<file path="config.mk">
export PLATFORM = asap7
export DESIGN_NAME = epc_stack
export DESIGN_NICKNAME = d
export VERILOG_FILES = /design/src/rtl/epc_pkg.sv /design/src/rtl/epc_lifo.sv /design/src/rtl/epc_stack.sv
export SDC_FILE = /design/constraint.sdc
export NUM_CORES = 1
export LEC_CHECK = 0
export BUFFER_PORTS_ARGS = -buffer_cell BUFx2_ASAP7_75t_R
export CAP_MARGIN = 5
export CORE_ASPECT_RATIO = 0.8
export CORE_UTILIZATION = 54
export CORNER = TC
export DETAILED_ROUTE_END_ITERATION = 10
export GPL_TIMING_DRIVEN = 0
export MAX_ROUTING_LAYER = M5
export PLACE_DENSITY = 0.75
export SYNTH_ARGS = -nofsm -noshare
export SYNTH_HDL_FRONTEND = slang
export SYNTH_HIERARCHICAL = 1
export SYNTH_MINIMUM_KEEP_SIZE = 0
export SYNTH_SLANG_ARGS = --single-unit
</file>
<file path="constraint.sdc">
# times in ps, capacitances in fF
create_clock -name clk -period 340 [get_ports clk]
set_input_delay 0 -clock clk [delete_from_list [all_inputs] [get_ports clk]]
set_output_delay 0 -clock clk [all_outputs]
set_load 2 [all_outputs]
</file>
<file path="src/rtl/epc_pkg.sv">
// rtl/epc_pkg.sv - epc_stack shared types, Mode_Set encoding and defaults (EPC_MODE_SAVE_EN)
package epc_pkg;

  localparam int EPC_DEPTH = 4;
  localparam int EPC_PC_W  = 16;

  typedef enum logic [1:0] {
    IDLE  = 2'd0,
    POP   = 2'd1,
    FLUSH = 2'd2
  } epc_state_e;

  localparam logic [1:0] MS_HOLD = 2'b00;
  localparam logic [1:0] MS_M00  = 2'b01;
  localparam logic [1:0] MS_M01  = 2'b10;
  localparam logic [1:0] MS_CLRK = 2'b11;

`ifdef EPC_MODE_SAVE_EN
  localparam int EPC_MODE_W = 2;
  typedef struct packed {
    logic [EPC_PC_W-1:0] pc;
    logic [1:0]          mode;
  } epc_entry_t;
`else
  localparam int EPC_MODE_W = 0;
  typedef struct packed {
    logic [EPC_PC_W-1:0] pc;
  } epc_entry_t;
`endif

  // Saved pre-exception mode -> monitor Mode_Set command.
  function automatic logic [1:0] mode_map(input logic [1:0] m);
    case (m)
      2'b00:   return MS_M00;
      2'b01:   return MS_M01;
      default: return MS_CLRK;
    endcase
  endfunction

endpackage

</file>
<file path="src/rtl/epc_lifo.sv">
// rtl/epc_lifo.sv - saved-PC LIFO storage with occupancy and full/empty flags
module epc_lifo
  import epc_pkg::*;
#(
  parameter int DEPTH = EPC_DEPTH,
  parameter int W     = EPC_PC_W
) (
  input  logic                   clk,
  input  logic                   rst,
  input  logic                   push,
  input  logic                   pop,
  input  logic [W-1:0]           push_data,
  output logic [W-1:0]           top_data,
  output logic [$clog2(DEPTH):0] level,
  output logic                   full,
  output logic                   empty
);

  localparam int          AW      = $clog2(DEPTH);
  localparam logic [AW:0] LVL_MAX = (AW+1)'(DEPTH);

  logic [W-1:0]  mem [DEPTH];
  logic [AW-1:0] wr_idx;
  logic [AW-1:0] top_idx;

  assign full     = (level == LVL_MAX);
  assign empty    = (level == '0);
  assign wr_idx   = level[AW-1:0];
  // When full the low bits wrap to 0, so top_idx lands on DEPTH-1.
  assign top_idx  = wr_idx - 1'b1;
  assign top_data = mem[top_idx];

  always_ff @(posedge clk) begin
    if (push && !full) mem[wr_idx] <= push_data;
  end

  always_ff @(posedge clk or negedge rst) begin
    if (!rst)                 level <= '0;
    else if (push && !full)   level <= level + 1'b1;
    else if (pop && !empty)   level <= level - 1'b1;
  end

endmodule

</file>
<file path="src/rtl/epc_stack.sv">
// rtl/epc_stack.sv - exception-return unit: EPC LIFO, return FSM and redirect (EPC_MODE_SAVE_EN)
module epc_stack
  import epc_pkg::*;
#(
  parameter int DEPTH = EPC_DEPTH,
  parameter int PC_W  = EPC_PC_W
) (
  input  logic                   clk,
  input  logic                   rst,
  input  logic                   store_current,
  input  logic [PC_W-1:0]        cur_pc,
  input  logic [1:0]             cur_mode,
  input  logic                   ret_req,
  output logic                   ret_j,
  output logic [PC_W-1:0]        ret_pc,
  output logic [1:0]             mode_set,
  output logic [$clog2(DEPTH):0] level,
  output logic                   ovf,
  output logic                   unf
);

  localparam int EW = PC_W + EPC_MODE_W;

  epc_state_e    state;
  logic [EW-1:0] push_data;
  logic [EW-1:0] top_data;
  logic [1:0]    pop_mode;
  logic          full;
  logic          empty;
  logic          ret_ok;
  logic          pop_go;

`ifdef EPC_MODE_SAVE_EN
  assign push_data = {cur_pc, cur_mode};
  assign pop_mode  = mode_map(top_data[1:0]);
`else
  logic unused_cur_mode;
  assign unused_cur_mode = ^cur_mode;
  assign push_data       = cur_pc;
  assign pop_mode        = MS_CLRK;
`endif

  // An exception in the same cycle squashes the return instruction.
  assign ret_ok = ret_req && !store_current && (state == IDLE);
  assign pop_go = ret_ok && !empty;

  epc_lifo #(
    .DEPTH (DEPTH),
    .W     (EW)
  ) u_lifo (
    .clk       (clk),
    .rst       (rst),
    .push      (store_current),
    .pop       (pop_go),
    .push_data (push_data),
    .top_data  (top_data),
    .level     (level),
    .full      (full),
    .empty     (empty)
  );

  always_ff @(posedge clk or negedge rst) begin
    if (!rst) begin
      state    <= IDLE;
      ret_j    <= 1'b0;
      ret_pc   <= '0;
      mode_set <= MS_HOLD;
      ovf      <= 1'b0;
      unf      <= 1'b0;
    end else begin
      ret_j    <= pop_go;
      mode_set <= pop_go ? pop_mode : MS_HOLD;
      unf      <= ret_ok && empty;
      if (store_current && full) ovf <= 1'b1;
      if (pop_go) ret_pc <= top_data[EW-1 -: PC_W];
      unique case (state)
        IDLE:    if (pop_go) state <= POP;
        POP:     state <= FLUSH;
        default: state <= IDLE;
      endcase
    end
  end

endmodule

</file>
======== After elaboration in Yosys (flattened, before gate mapping) ========
Memories as Yosys holds them, arrays and structs flattened. A register that Yosys moved wholly into a read port is not among the register bits.
Index checks and enable logic that the tools add are counted.
cells by class
  add/sub/neg operators ................... 3
  equality and inequality tests ........... 3
  mux-type cells .......................... 7
  reductions and logical operators ........ 14
operator list
  operator               number
  $logic_and A1 B1 Y1    7
  $mux W3                2
  $logic_not A1 Y1       4
  $mux W2                2
  $pmux W2 S2            1
  $add A3 B1 Y3 const B  1
  $eq A3 B3 Y1 const B   1
  $logic_not A3 Y1       1
  $sub A3 B1 Y3 const B  1
  $eq A2 B1 Y1 const B   1
  $logic_not A2 Y1       1
  $mux W1                2
  $ne A2 B2 Y1 const B   1
  $reduce_bool A2 Y1     1
  $sub A2 B1 Y2 const B  1
word-level totals
  flip-flop bits (word level) ............. 10
  memory bits (writable) .................. 64
  input bits .............................. 22
  output and inout port bits .............. 24
  word-level logic and storage cells ...... 34
  memories ................................ 1
memory list
  name        depth  width  rd ports  clocked after memory_dff  write ports  line            source
  u_lifo.mem  4      16     1         1                         1            epc_lifo.sv:22  logic [W-1:0] mem [DEPTH];

======== Longest topological paths before layout ========
Gate-level depths: netlist of the first run.
  word-level depth ........................ 7
  depth in mapped cells ................... 9
  gate-level depth less buffers ........... 6

======== Cells and area by module ========
The synthesis of the first run kept the hierarchy.
by module, submodules not included
  module     times used  cells an instance  area an instance (sq um)  seq. area each (sq um)
  epc_lifo   1           383                46.889                    19.800
  epc_stack  1           89                 14.157                    7.961

======== Worst setup path before layout of the first run ========
Ideal clock, no wire load.
  path kind ............................... register to register
  start point ............................. reg u_lifo.level[1]
  end point ............................... reg u_lifo.level[1]
  library setup time ...................... 8.5 ps
  arrival time ............................ 341.2 ps
  data required time ...................... 331.5 ps
  slack ................................... -9.7 ps
  stages on the path, launching flop included .. 10
  buffers on the path ..................... 3
  period minus slack after synthesis ...... 349.7 ps
  cell sequence ........................... DFFASRHQNx1 BUFx3 BUFx2 AND3x1 INVx1 AND5x2 BUFx12f INVx1 OR4x1 OA211x2
on the way
  cells in the longest elaborated chain, start to end .. 5
  elaborated cells on any way between the ends .. 12
  classes of those cells .................. add/sub: 2; eq/ne: 1; mux: 2; reduce/logical: 7
RTL lines
  what                          line             source
  start, declared               epc_lifo.sv:14   output logic [$clog2(DEPTH):0] level,
  start signal, assigned        epc_lifo.sv:39   else if (push && !full) level <= level + 1'b1;
  start signal, assigned        epc_lifo.sv:40   else if (pop && !empty) level <= level - 1'b1;
  $logic_not A3 Y1              epc_lifo.sv:27   assign empty = (level == '0);
  named net empty               epc_stack.sv:29  logic empty;
  $logic_not A1 Y1              epc_stack.sv:45  assign pop_go = ret_ok && !empty;
  $logic_and A1 B1 Y1           epc_stack.sv:45
  named net pop_go              epc_stack.sv:31  logic pop_go;
  $logic_and A1 B1 Y1           epc_lifo.sv:40
  $reduce_bool A2 Y1 (no line)  -
The timed path passes the listed nets, and every way through them passes these cells. The select of a mux whose other input is x is not followed.
A chain may end at the register's enable or synchronous reset.

======== Worst setup path after layout of the first run ========
Same ends and word-level chain as after synthesis.

==> impl_results.md, run 1 <==
* Initial DRC count at 96
* Top-level I/O count at 46
* Full die area at ~160 sq um
* Total stage count of the critical path at 9
* Die Ht at approximately 12 microns
* CTS tree: done
* Hold Path Stages at 4
* Vias at approximately 5,000
* Fin. max-slew vios at 0
* Async set-reset flop share out of synthesis at 0.2727
* Final setup fails at 0
* DRC violations left at 0
* Setup Crit Path Kind: reg2reg
* Max-Cap Viols at 0
* I/O Buffers at between 40 and 50
* Cell Area, Synth at about 61 sq um
* Worst vdd ir at approximately 5 mV
* Leading area contributor after synthesis: DFFHQNx1
* Hold Fails Final Rpt at 0
* CTS root buf: BUFx4
* Site Rows at 34
* Initial Utilization at 0.5623
* GR Overflow Total at 0
* Slowest-stage cell, CP: DFFASRHQNx1
* Worst slew pin tran at just over 100 ps
* NumNets Final at 643
* Worst EP arrival at roughly 400 ps
* CP startpoint kind: flip-flop
* Core Area at around 110 sq um
* Total clock sinks at 88
* Share of layout cells above drive strength 1 at 0.3866
* Synth Instances at 472
* Syn Area/Cell at ~0.13 sq um
* Largest net degree at the start of global routing at 25
* DP HPWL at 929.8 microns
* Total CTS buffers at 9
* Final Skew at around 4.0 ps
* Area share of the largest cell type after synthesis at 0.3057
* Clock slew seen by the registers of the worst setup and hold paths at 25 ps
* Clock latency on the worst-skew pair at around 64 ps
* Seq/Total Area, Yosys at 0.4547
* Setup_tns at 0 ps
* Filler instances at a little under 600
* Max-slew headroom at 0.6830
* Reg2Reg Setup Slack at around 6.3 ps
* Crit end category: flip-flop
* Worst hold margin at between 2 and 2.5 ps
* Max Freq at 2996 MHz
* Drt wl/cell at around 2.0 microns
* GPL Wtd Cong at approximately 0.62
* Yosys cell types at 30
* Flops & latches, synth at 88
* R2R depth at 9
* Syn. warnings at 33
* DR pass1 iterations at 4
* Final Cycle Share at 0.9816
* Vias in the first global route at approximately 4,500
* First-pass GRT wire length at between 2000 and 2500 microns
* Count leader, synth: AO21x1
* Number of nets with antenna violations after routing at 0
* Post-synthesis to final-layout area growth at 22.55%
* Run status: completed
* Critical path's largest stage delay at about 71 ps
* Max clock buf depth at 2
* Crit Path Max Fanout at 14
* PD cells at 23,220 nW/um^2
* Critical path cell sequence: BUFx6f, BUFx3, AND3x4, INVx1, AND5x2, BUFx12f, INVx1, OR4x1, OA211x2
* Top delay family on crit path: simple AND/OR/NAND/NOR gates
* HP Class: in2reg
* Routed wire length at approximately 1400 microns
* Critical path's most frequent cell: INVx1
* RSZ-0062 raised after global routing: no
* Top cells by count, synth: AO21x1 (83), INVx1 (71), DFFHQNx1 (64)
* Leakage at between 50 and 60 nW
* DR vias/cell at ~7
* Final antenna diode count at 0
* Commonest register cell after synthesis: DFFHQNx1
* H-Tree Depth at 3
* GRT Total Usage at 0.1391
* Critical Path RT at slightly above 400 ps
* Synth top area cells: DFFHQNx1 (31%), DFFASRHQNx1 (15%), AO21x1 (12%)
* Min Clock Period, post-route at between 300 and 400 ps
* Crit path buf inv count at 5
* Die W at roughly 14 microns
cell type report:
| cell class | count | area [sq um] | area share |
|---|---|---|---|
| Sequential cell | 88 | 27.76 | 0.3711 |
| Multi-Input combinational cell | 266 | 26.17 | 0.3498 |
| Timing Repair Buffer | 117 | 8.573 | 0.1146 |
| Buffer | 40 | 3.791 | 0.05067 |
| Inverter | 75 | 3.353 | 0.04483 |
| Clock buffer | 16 | 2.129 | 0.02845 |
| Tap cell | 68 | 1.983 | 0.02651 |
| Tie cell | 24 | 1.050 | 0.01403 |
flip-flops by register name, summed over array words and instances (netlist names):
name          count
state             2
ovf               1
u_lifo/mem       64
unf               1
mode_set          1
ret_pc           16
u_lifo/level      3
cell families (layout without fill, tap and decap cells):
| family | Yosys count | count (layout) | share of synthesized area |
|---|---|---|---|
| other | 2 | 24 | 0.001433 |
| AND/OR/NAND/NOR | 129 | 129 | 0.2116 |
| buffers and inverters | 116 | 248 | 0.1170 |
| XOR/XNOR | 1 | 1 | 0.002627 |
| flip-flops | 88 | 88 | 0.4547 |
| AO/OA/AOI/OAI | 136 | 136 | 0.2126 |
layer usage:
layer / track usage / share of wire / wire (microns) / up-vias
M2: 0.2540 / 0.37 / 516 / 2576
M5: 0.03022 / 0.027 / 37 / 0
M4: 0.03019 / 0.13 / 174 / 48
M6: - / 0 / 0 / 0
M3: 0.2081 / 0.47 / 652 / 341
M1: - / - / - / 1894
M7: - / 0 / 0 / -
worst min-delay path, stage by stage:
cell	delay [ps]
BUFx2	13
BUFx2	18
OR4x1	17
OA21x2	17
worst paths after layout:
kind | start | to
setup / recovery | u_lifo/level[1]$_DFFE_PN0P_ | u_lifo/level[1]$_DFFE_PN0P_
hold / removal | cur_pc[13] | u_lifo/mem[3][13]$_DFFE_PP_
setup reg to reg | u_lifo/level[1]$_DFFE_PN0P_ | u_lifo/level[1]$_DFFE_PN0P_
hold reg to reg | u_lifo/mem[2][0]$_DFFE_PP_ | u_lifo/mem[2][0]$_DFFE_PP_
max in group asynchronous | rst | u_lifo/level[0]$_DFFE_PN0P_
min in group asynchronous | rst | ret_pc[11]$_DFFE_PN0P_
timing repair:
item                       4_1_cts  5_1_grt
resized for setup                0        2
hold endpoints to repair        91        1
setup endpoints to repair        3        2
hold buffers                    70        1
setup buffers                    2        1
cell usage in the layout, fill, tap and decap left out:
cell type,count
BUFx2,137
AO21x1,83
INVx1,71
DFFHQNx1,64
OA21x2,34
NOR2x1,34
AND4x1,32
DFFASRHQNx1,24
TIEHIx1,24
NAND2x1,18
OA211x2,18
OR4x1,18
BUFx3,12
OR5x1,10
BUFx4,9
BUFx6f,7
OR5x2,6
INVx2,3
BUFx8,3
BUFx10,3
AND5x1,2
OR3x1,2
INVx3,1
AND5x2,1
BUFx12f,1
NAND2x2,1
BUFx4f,1
AND3x4,1
AND3x1,1
XNOR2x2,1
OR2x2,1
AND2x2,1
AO221x1,1
AND4x2,1
where the power goes:
group / internal (mW) / total (mW) / switching, mW
combinational: 0.451 / 0.884 / 0.433
sequential: 0.565 / 0.638 / 0.0730
clock: 0.117 / 0.215 / 0.0988
metrics by stage:
step,power [mW],instance area (sq um),setup slack (ps),std cells,util
after floorplan,1.323,62.04,4.746,494,-
after global placement,1.459,67.16,-16.13,605,0.6186
after detailed placement,1.469,67.16,-17.49,605,0.6186
after CTS,1.725,74.56,7.084,693,0.6868
after global routing,1.789,74.81,1.887,694,0.6891
final,1.737,74.81,6.269,694,0.6891
(Power assumes the default switching activity.)
==> run 2: changes to the inputs <==
--- a/config.mk
+++ b/config.mk
@@ -16,2 +16,3 @@
 export PLACE_DENSITY = 0.75
+export RECOVER_POWER = 50
 export SYNTH_ARGS = -nofsm -noshare
--- a/constraint.sdc
+++ b/constraint.sdc
@@ -4,2 +4,2 @@
 set_output_delay 0 -clock clk [all_outputs]
-set_load 2 [all_outputs]
+set_load 0.5 [all_outputs]
==> impl_results.md, run 2 (synthesized netlist as in run 1, its figures left out) <==
* Pre-CTS setup slack at -17.49 ps (unchanged)
* R2R depth at 9 (unchanged)
* M3 Track Usage GR at 0.2081 (unchanged)
* M2 Usage GRT at 0.2540 (unchanged)
* Die Ht at 11.51 microns (unchanged)
* Largest net degree at the start of global routing at 25 (unchanged)
* Commonest cells after routing, fill and taps aside: BUFx2 (140), AO21x1 (83), INVx1 (73)
* Die W at 13.89 microns (unchanged)
* DR pass1 iterations at 4 (unchanged)
* Grt M4 use at 0.03019 (unchanged)
* First-pass GRT wire length at 2185 microns (unchanged)
* Critical Path RT at 402 ps (about the same)
* GRT Total Usage at 0.1391 (unchanged)
* Power Total at 1.710 mW (-1.6%)
* Share of layout cells above drive strength 1 at 0.3834 (-0.003195)
* Initial Utilization at 0.5623 (unchanged)
* Clock latency on the worst-skew pair at 64 ps (about the same)
* Run status: completed
* Placed Cells at 605 (unchanged)
* PD cells at 22,900 nW/um^2 (-1.4%)
* Setup Crit Path Kind: reg2reg
* Crit Path Max Fanout at 14 (unchanged)
* GPL Wtd Cong at 0.6247 (unchanged)
* Filler instances at 580 (+0.52%)
* Min Clock Period, post-route at 334.1 ps (+0.3449 ps)
* DRC violations left at 0 (unchanged)
* Site Rows at 34 (unchanged)
* Hold Fails Final Rpt at 0 (unchanged)
* Vias at 4,881 (+0.45%)
* I/O Buffers at 43 (unchanged)
* Full die area at 159.8 sq um (unchanged)
* Final setup fails at 0 (unchanged)
* Post-synthesis to final-layout area growth at 22.33%
* Worst hold margin at 2.099 ps (-0.1868 ps)
* CP startpoint kind: flip-flop
* CTS root buf: BUFx4
* Largest Register: u_lifo/mem
* Max clock buf depth at 2 (unchanged)
* Leakage at 58.03 nW (-0.50%)
* NumNets Final at 643 (unchanged)
* Number of nets with antenna violations after routing at 0 (unchanged)
* Max-Cap Viols at 0 (unchanged)
* Final antenna diode count at 0 (unchanged)
* Max-slew headroom at 0.6823 (-0.0007530)
* RSZ-0062 raised after global routing: no
* Reg-to-Reg End: u_lifo/level[1]$_DFFE_PN0P_
* Crit end category: flip-flop
* RR Startpoint: u_lifo/level[1]$_DFFE_PN0P_
* GR Overflow Total at 0 (unchanged)
* HP Class: in2reg
* DR vias/cell at 7.033 (+0.45%)
* Largest register FFs at 64 (unchanged)
* CTS tree: done
* Top-level I/O count at 46 (unchanged)
* Top flop regs: u_lifo/mem (64), ret_pc (16), u_lifo/level (3)
* Reg2Reg Setup Slack at 6 ps (about the same)
* Core Area at 108.6 sq um (unchanged)
* DP HPWL at 929.8 microns (unchanged)
* Fin. max-slew vios at 0 (unchanged)
* Hold Path Stages at 4 (unchanged)
* Final Cycle Share at 0.9826 (+0.001014)
* Most common cell after layout, fill and taps aside: BUFx2
* Total clock sinks at 88 (unchanged)
* Max Freq at 2993 MHz (-0.10%)
* Total CTS buffers at 9 (unchanged)
* WHS Endpoint: u_lifo/mem[3][13]$_DFFE_PP_
* Most used routing layer: M2
* Worst EP arrival at 396 ps (about the same)
* H-Tree Depth at 3 (unchanged)
* Setup ws final at 5.924 ps (-0.3449 ps)
* Worst slew pin tran at 101.7 ps (+0.2410 ps)
* Worst vdd ir at 5.293 mV (+2.7%)
* Final Skew at 3.990 ps (-0.01380 ps)
* Initial DRC count at 93 (-3.1%)
* Routed wire length at 1381 microns (about the same)
* Layout Cells excl Fill at 694 (unchanged)
* Clock slew seen by the registers of the worst setup and hold paths at 25 ps (about the same)
* Drt wl/cell at 1.990 microns (about the same)
* Critical hold path startpoint: cur_pc[13]
* Vias in the first global route at 4,477 (unchanged)
==> run 2: cell type report <==
class                      count  area (sq um)  share of cell area
tie                           24         1.050             0.01406
tap                           68         1.983             0.02655
buffer                        40         3.689             0.04939
timing repair buffer         117         8.573              0.1148
clock buffer                  16         2.129             0.02850
multi-input combinational    266         26.17              0.3504
sequential                    88         27.76              0.3717
inverter                      75         3.324             0.04451
==> run 2: power by group <==
group	internal, mW	switching (mW)
registers	0.565	0.0725
clock network	0.117	0.0992
logic	0.446	0.411
total	1.13	0.582
==> run 2: per-stage QoR <==
| stage | TNS, ps | instance area [sq um] | utilization |
|---|---|---|---|
| after floorplan | 0 | 62.04 | - |
| after global placement | -26.90 | 67.16 | 0.6186 |
| after detailed placement | -29.32 | 67.16 | 0.6186 |
| after CTS | 0 | 74.56 | 0.6868 |
| final | 0 | 74.68 | 0.6879 |
| after global routing | 0 | 74.68 | 0.6879 |
==> run 2: worst max path at each step <==
stage	slack [ps]	endpoint	cells past startpoint	start
CTS	7	u_lifo/level[1]$_DFFE_PN0P_	9	u_lifo/level[1]$_DFFE_PN0P_
detailed placement	-17	u_lifo/level[1]$_DFFE_PN0P_	9	u_lifo/level[1]$_DFFE_PN0P_
finish	6	u_lifo/level[1]$_DFFE_PN0P_	9	u_lifo/level[1]$_DFFE_PN0P_
floorplan	5	u_lifo/level[1]$_DFFE_PN0P_	9	u_lifo/level[1]$_DFFE_PN0P_
global route	2	u_lifo/level[1]$_DFFE_PN0P_	9	u_lifo/level[1]$_DFFE_PN0P_
global placement	-16	u_lifo/level[1]$_DFFE_PN0P_	9	u_lifo/level[1]$_DFFE_PN0P_
==> run 2: routing by layer <==
layer	routed length, microns	vias to the layer above
M2	520	2584
M5	35	0
M6	0	0
M1	-	1894
M4	171	48
M7	0	-
M3	654	355
==> run 2: what timing repair did <==
item                                    in CTS  in global routing
endpoints found under the hold margin       91                  1
endpoints found under the setup margin       3                  2
setup buffers                                2                  1
hold buffers                                70                  1
resized for setup                            0                  2
==> run 2: critical path, stage by stage, from the launching register on <==
cell and delay, ps:
DFFASRHQNx1 71, BUFx6f 26, BUFx3 26, AND3x4 38, INVx1 15, AND5x2 43
BUFx12f 23, INVx1 12, OR4x1 38, OA211x2 36
==> run 3: changes to the inputs <==
- CORE_UTILIZATION: 54 -> 61
- CTS_BUF_LIST: not set -> BUFx2_ASAP7_75t_R BUFx4_ASAP7_75t_R BUFx8_ASAP7_75t_R
- PLACE_DENSITY: 0.75 -> 0.8
- clock period: 340 -> 370 ps (I/O delays scaled with it)
==> impl_results.md, run 3 (synthesized netlist as in run 1, its figures left out) <==
* Run status: completed
* Largest register FFs at 64 (unchanged)
* DP HPWL at 911.6 microns (-2.0%)
* CTS tree: done
* Crit path buf inv count at 5 (unchanged)
* Drt wl/cell at 1.987 microns (-0.15%)
* GRT Total Usage at 0.1561 (+0.01705)
* Initial DRC count at 109 (+17%)
* Final setup fails at 0 (unchanged)
* Max clock buf depth at 2 (unchanged)
* DRC violations left at 0 (unchanged)
* Final antenna diode count at 0 (unchanged)
* Leakage at 56.72 nW (-2.3%)
* Max-slew headroom at 0.6885 (+0.006210)
* Reg2Reg Setup Slack at 6 ps (about the same)
* Internal power at 986.8 uW (-12%)
* Total CTS buffers at 9 (unchanged)
* Grt M4 use at 0.04139 (+0.01120)
* Fin. max-slew vios at 0 (unchanged)
* Critical path's largest stage delay at 67 ps (-4 ps)
* Vias in the first global route at 4,497 (+0.45%)
* Worst EP arrival at 425 ps (+29 ps)
* Post-synthesis to final-layout area growth at 20.90%
* Switching power at 542.4 uW (-6.9%)
* Core Area at 96.11 sq um (-11%)
* Max Freq at 2749 MHz (-8.1%)
* Switching portion of total power at 0.3547 (+0.01400)
* Commonest cells after routing, fill and taps aside: BUFx2 (145), AO21x1 (83), INVx1 (73)
* Number of nets with antenna violations after routing at 0 (unchanged)
* Crit end category: flip-flop
* Reg power frac at 0.383 (+0.010)
* M3 Track Usage GR at 0.2372 (+0.02913)
* Top flop regs: u_lifo/mem (64), ret_pc (16), u_lifo/level (3)
* Share of layout cells above drive strength 1 at 0.3834 (unchanged)
* Initial Utilization at 0.6352 (+0.07285)
* First-pass GRT wire length at 2228 microns (+2.0%)
* Setup Crit Path Kind: reg2reg
* Most used routing layer: M2
* GPL Wtd Cong at 0.6232 (-0.24%)
* Critical path's most frequent cell: INVx1
* Clock latency on the worst-skew pair at 65 ps (about the same)
* Worst slew pin tran at 99.69 ps (-1.987 ps)
* Site Rows at 32 (-5.9%)
* Reg-to-Reg End: u_lifo/level[1]$_DFFE_PN0P_
* RR Startpoint: u_lifo/level[1]$_DFFE_PN0P_
* Hold Path Stages at 4 (unchanged)
* Vias at 4,877 (-0.082%)
* Most common cell after layout, fill and taps aside: BUFx2
* Critical path cell sequence: BUFx3, BUFx2, AND3x2, INVx1, AND5x2, BUFx12f, INVx1, OR4x1, OA211x2
* CP startpoint kind: flip-flop
* DR vias/cell at 7.068 (+0.50%)
* Final Cycle Share at 0.9830 (about the same)
* Combinational share of power at 0.512 (+0.011)
* RSZ-0062 raised after global routing: no
* Critical Path RT at 432 ps (+30 ps)
* NumNets Final at 643 (unchanged)
* Min Clock Period, post-route at 363.7 ps (+29.64 ps)
* R2R depth at 9 (unchanged)
* CTS root buf: BUFx4
* Hold Fails Final Rpt at 0 (unchanged)
* Clock slew seen by the registers of the worst setup and hold paths at 25 ps (about the same)
* Critical hold path startpoint: cur_pc[1]
* Crit Path Max Fanout at 14 (unchanged)
* H-Tree Depth at 3 (unchanged)
* HP Class: in2reg
* Full die area at 144.3 sq um (-9.7%)
* Worst vdd ir at 10.27 mV (+94%)
* GR Overflow Total at 0 (unchanged)
* PD cells at 20,720 nW/um^2 (-9.5%)
* Slowest-stage cell, CP: DFFASRHQNx1
* M2 Usage GRT at 0.2801 (+0.02610)
* Final Skew at 3.864 ps (-0.1252 ps)
* Setup_tns at 0 ps (unchanged)
* DR pass1 iterations at 4 (unchanged)
* WHS Endpoint: u_lifo/mem[3][1]$_DFFE_PP_
* Top-level I/O count at 46 (unchanged)
* Layout Cells excl Fill at 690 (-0.58%)
* Largest net degree at the start of global routing at 25 (unchanged)
* Clk pwr share at 0.105 (-0.021)
* Placed Cells at 601 (-0.66%)
* Total clock sinks at 88 (unchanged)
* Routed wire length at 1371 microns (-0.72%)
* Die Ht at 10.95 microns (-4.9%)
* Die W at 13.18 microns (-5.1%)
* I/O Buffers at 43 (unchanged)
* Largest Register: u_lifo/mem
* Max-Cap Viols at 0 (unchanged)
* Top delay family on crit path: buffers and inverters
* Filler instances at 484 (-17%)
[run 3: cell count changes in the layout (fill, tap and decap cells not counted)]
cell	before	now
BUFx10	3	0
BUFx8	3	1
BUFx2	140	145
AND3x4	1	0
INVx4	0	2
INVx5	0	1
INVx3	1	2
BUFx3	10	7
AND3x2	0	1
BUFx6f	6	5
[run 3: area by class of cell]
type | count | area, sq um | area share
buffer | 41 | 3.689 | 0.04998
clock buffer | 12 | 1.239 | 0.01679
clock inverter | 4 | 0.3499 | 0.004741
inverter | 75 | 3.324 | 0.04504
multi-input combinational | 266 | 26.07 | 0.3532
sequential | 88 | 27.76 | 0.3761
tap | 64 | 1.866 | 0.02529
tie | 24 | 1.050 | 0.01422
timing repair buffer | 116 | 8.456 | 0.1146
[run 3: how the worst max path moves through the flow]
stage | end | depth (start not counted) | startpoint
after global routing | u_lifo/level[1]$_DFFE_PN0P_ | 9 | u_lifo/level[1]$_DFFE_PN0P_
after CTS | u_lifo/level[1]$_DFFE_PN0P_ | 9 | u_lifo/level[1]$_DFFE_PN0P_
after floorplan | u_lifo/level[1]$_DFFE_PN0P_ | 9 | u_lifo/level[1]$_DFFE_PN0P_
after global placement | u_lifo/level[1]$_DFFE_PN0P_ | 9 | u_lifo/level[1]$_DFFE_PN0P_
final | u_lifo/level[1]$_DFFE_PN0P_ | 9 | u_lifo/level[1]$_DFFE_PN0P_
after detailed placement | u_lifo/level[1]$_DFFE_PN0P_ | 9 | u_lifo/level[1]$_DFFE_PN0P_
[run 3: power groups by stage]
stage	combinational, mW	sequential, mW	clock, mW
final	0.782	0.586	0.161
after global routing	0.816	0.592	0.168
after CTS	0.775	0.585	0.161
after detailed placement	0.727	0.599	0
after global placement	0.718	0.598	0
after floorplan	0.601	0.593	0
[run 3: what timing repair did]
action / 4_1_cts / 5_1_grt
hold buffers: 70 / 2
gates cloned: 0 / 0
hold endpoints to repair: 90 / 2
setup buffers: 1 / 0
setup endpoints to repair: 2 / 2
gates resized for setup: 0 / 1
[run 3: routing by layer]
metal  wire length, microns  share of wire
M6                        0              0
M3                      648           0.47
M5                       27          0.020
M7                        0              0
M4                      192           0.14
M2                      502           0.37
[run 3: stage by stage]
stage | total power, mW | util | hold slack, ps | cell area [sq um] | setup slack, ps
final | 1.529 | 0.7679 | 2.985 | 73.80 | 6.284
after global routing | 1.576 | 0.7679 | 0.6498 | 73.80 | 2.595
after CTS | 1.522 | 0.7677 | 0.09612 | 73.79 | 1.088
after detailed placement | 1.326 | 0.6972 | 18.80 | 67.01 | -9.643
after global placement | 1.316 | 0.6972 | 18.25 | 67.01 | -3.775
after floorplan | 1.194 | - | -21.16 | 62.01 | 20.33
[run 3: worst register-to-register path: stages, from the launching register on]
cell and delay (ps):
DFFASRHQNx1 67, BUFx3 34, BUFx2 37, AND3x2 36, INVx1 19, AND5x2 52
BUFx12f 27, INVx1 16, OR4x1 38, OA211x2 36
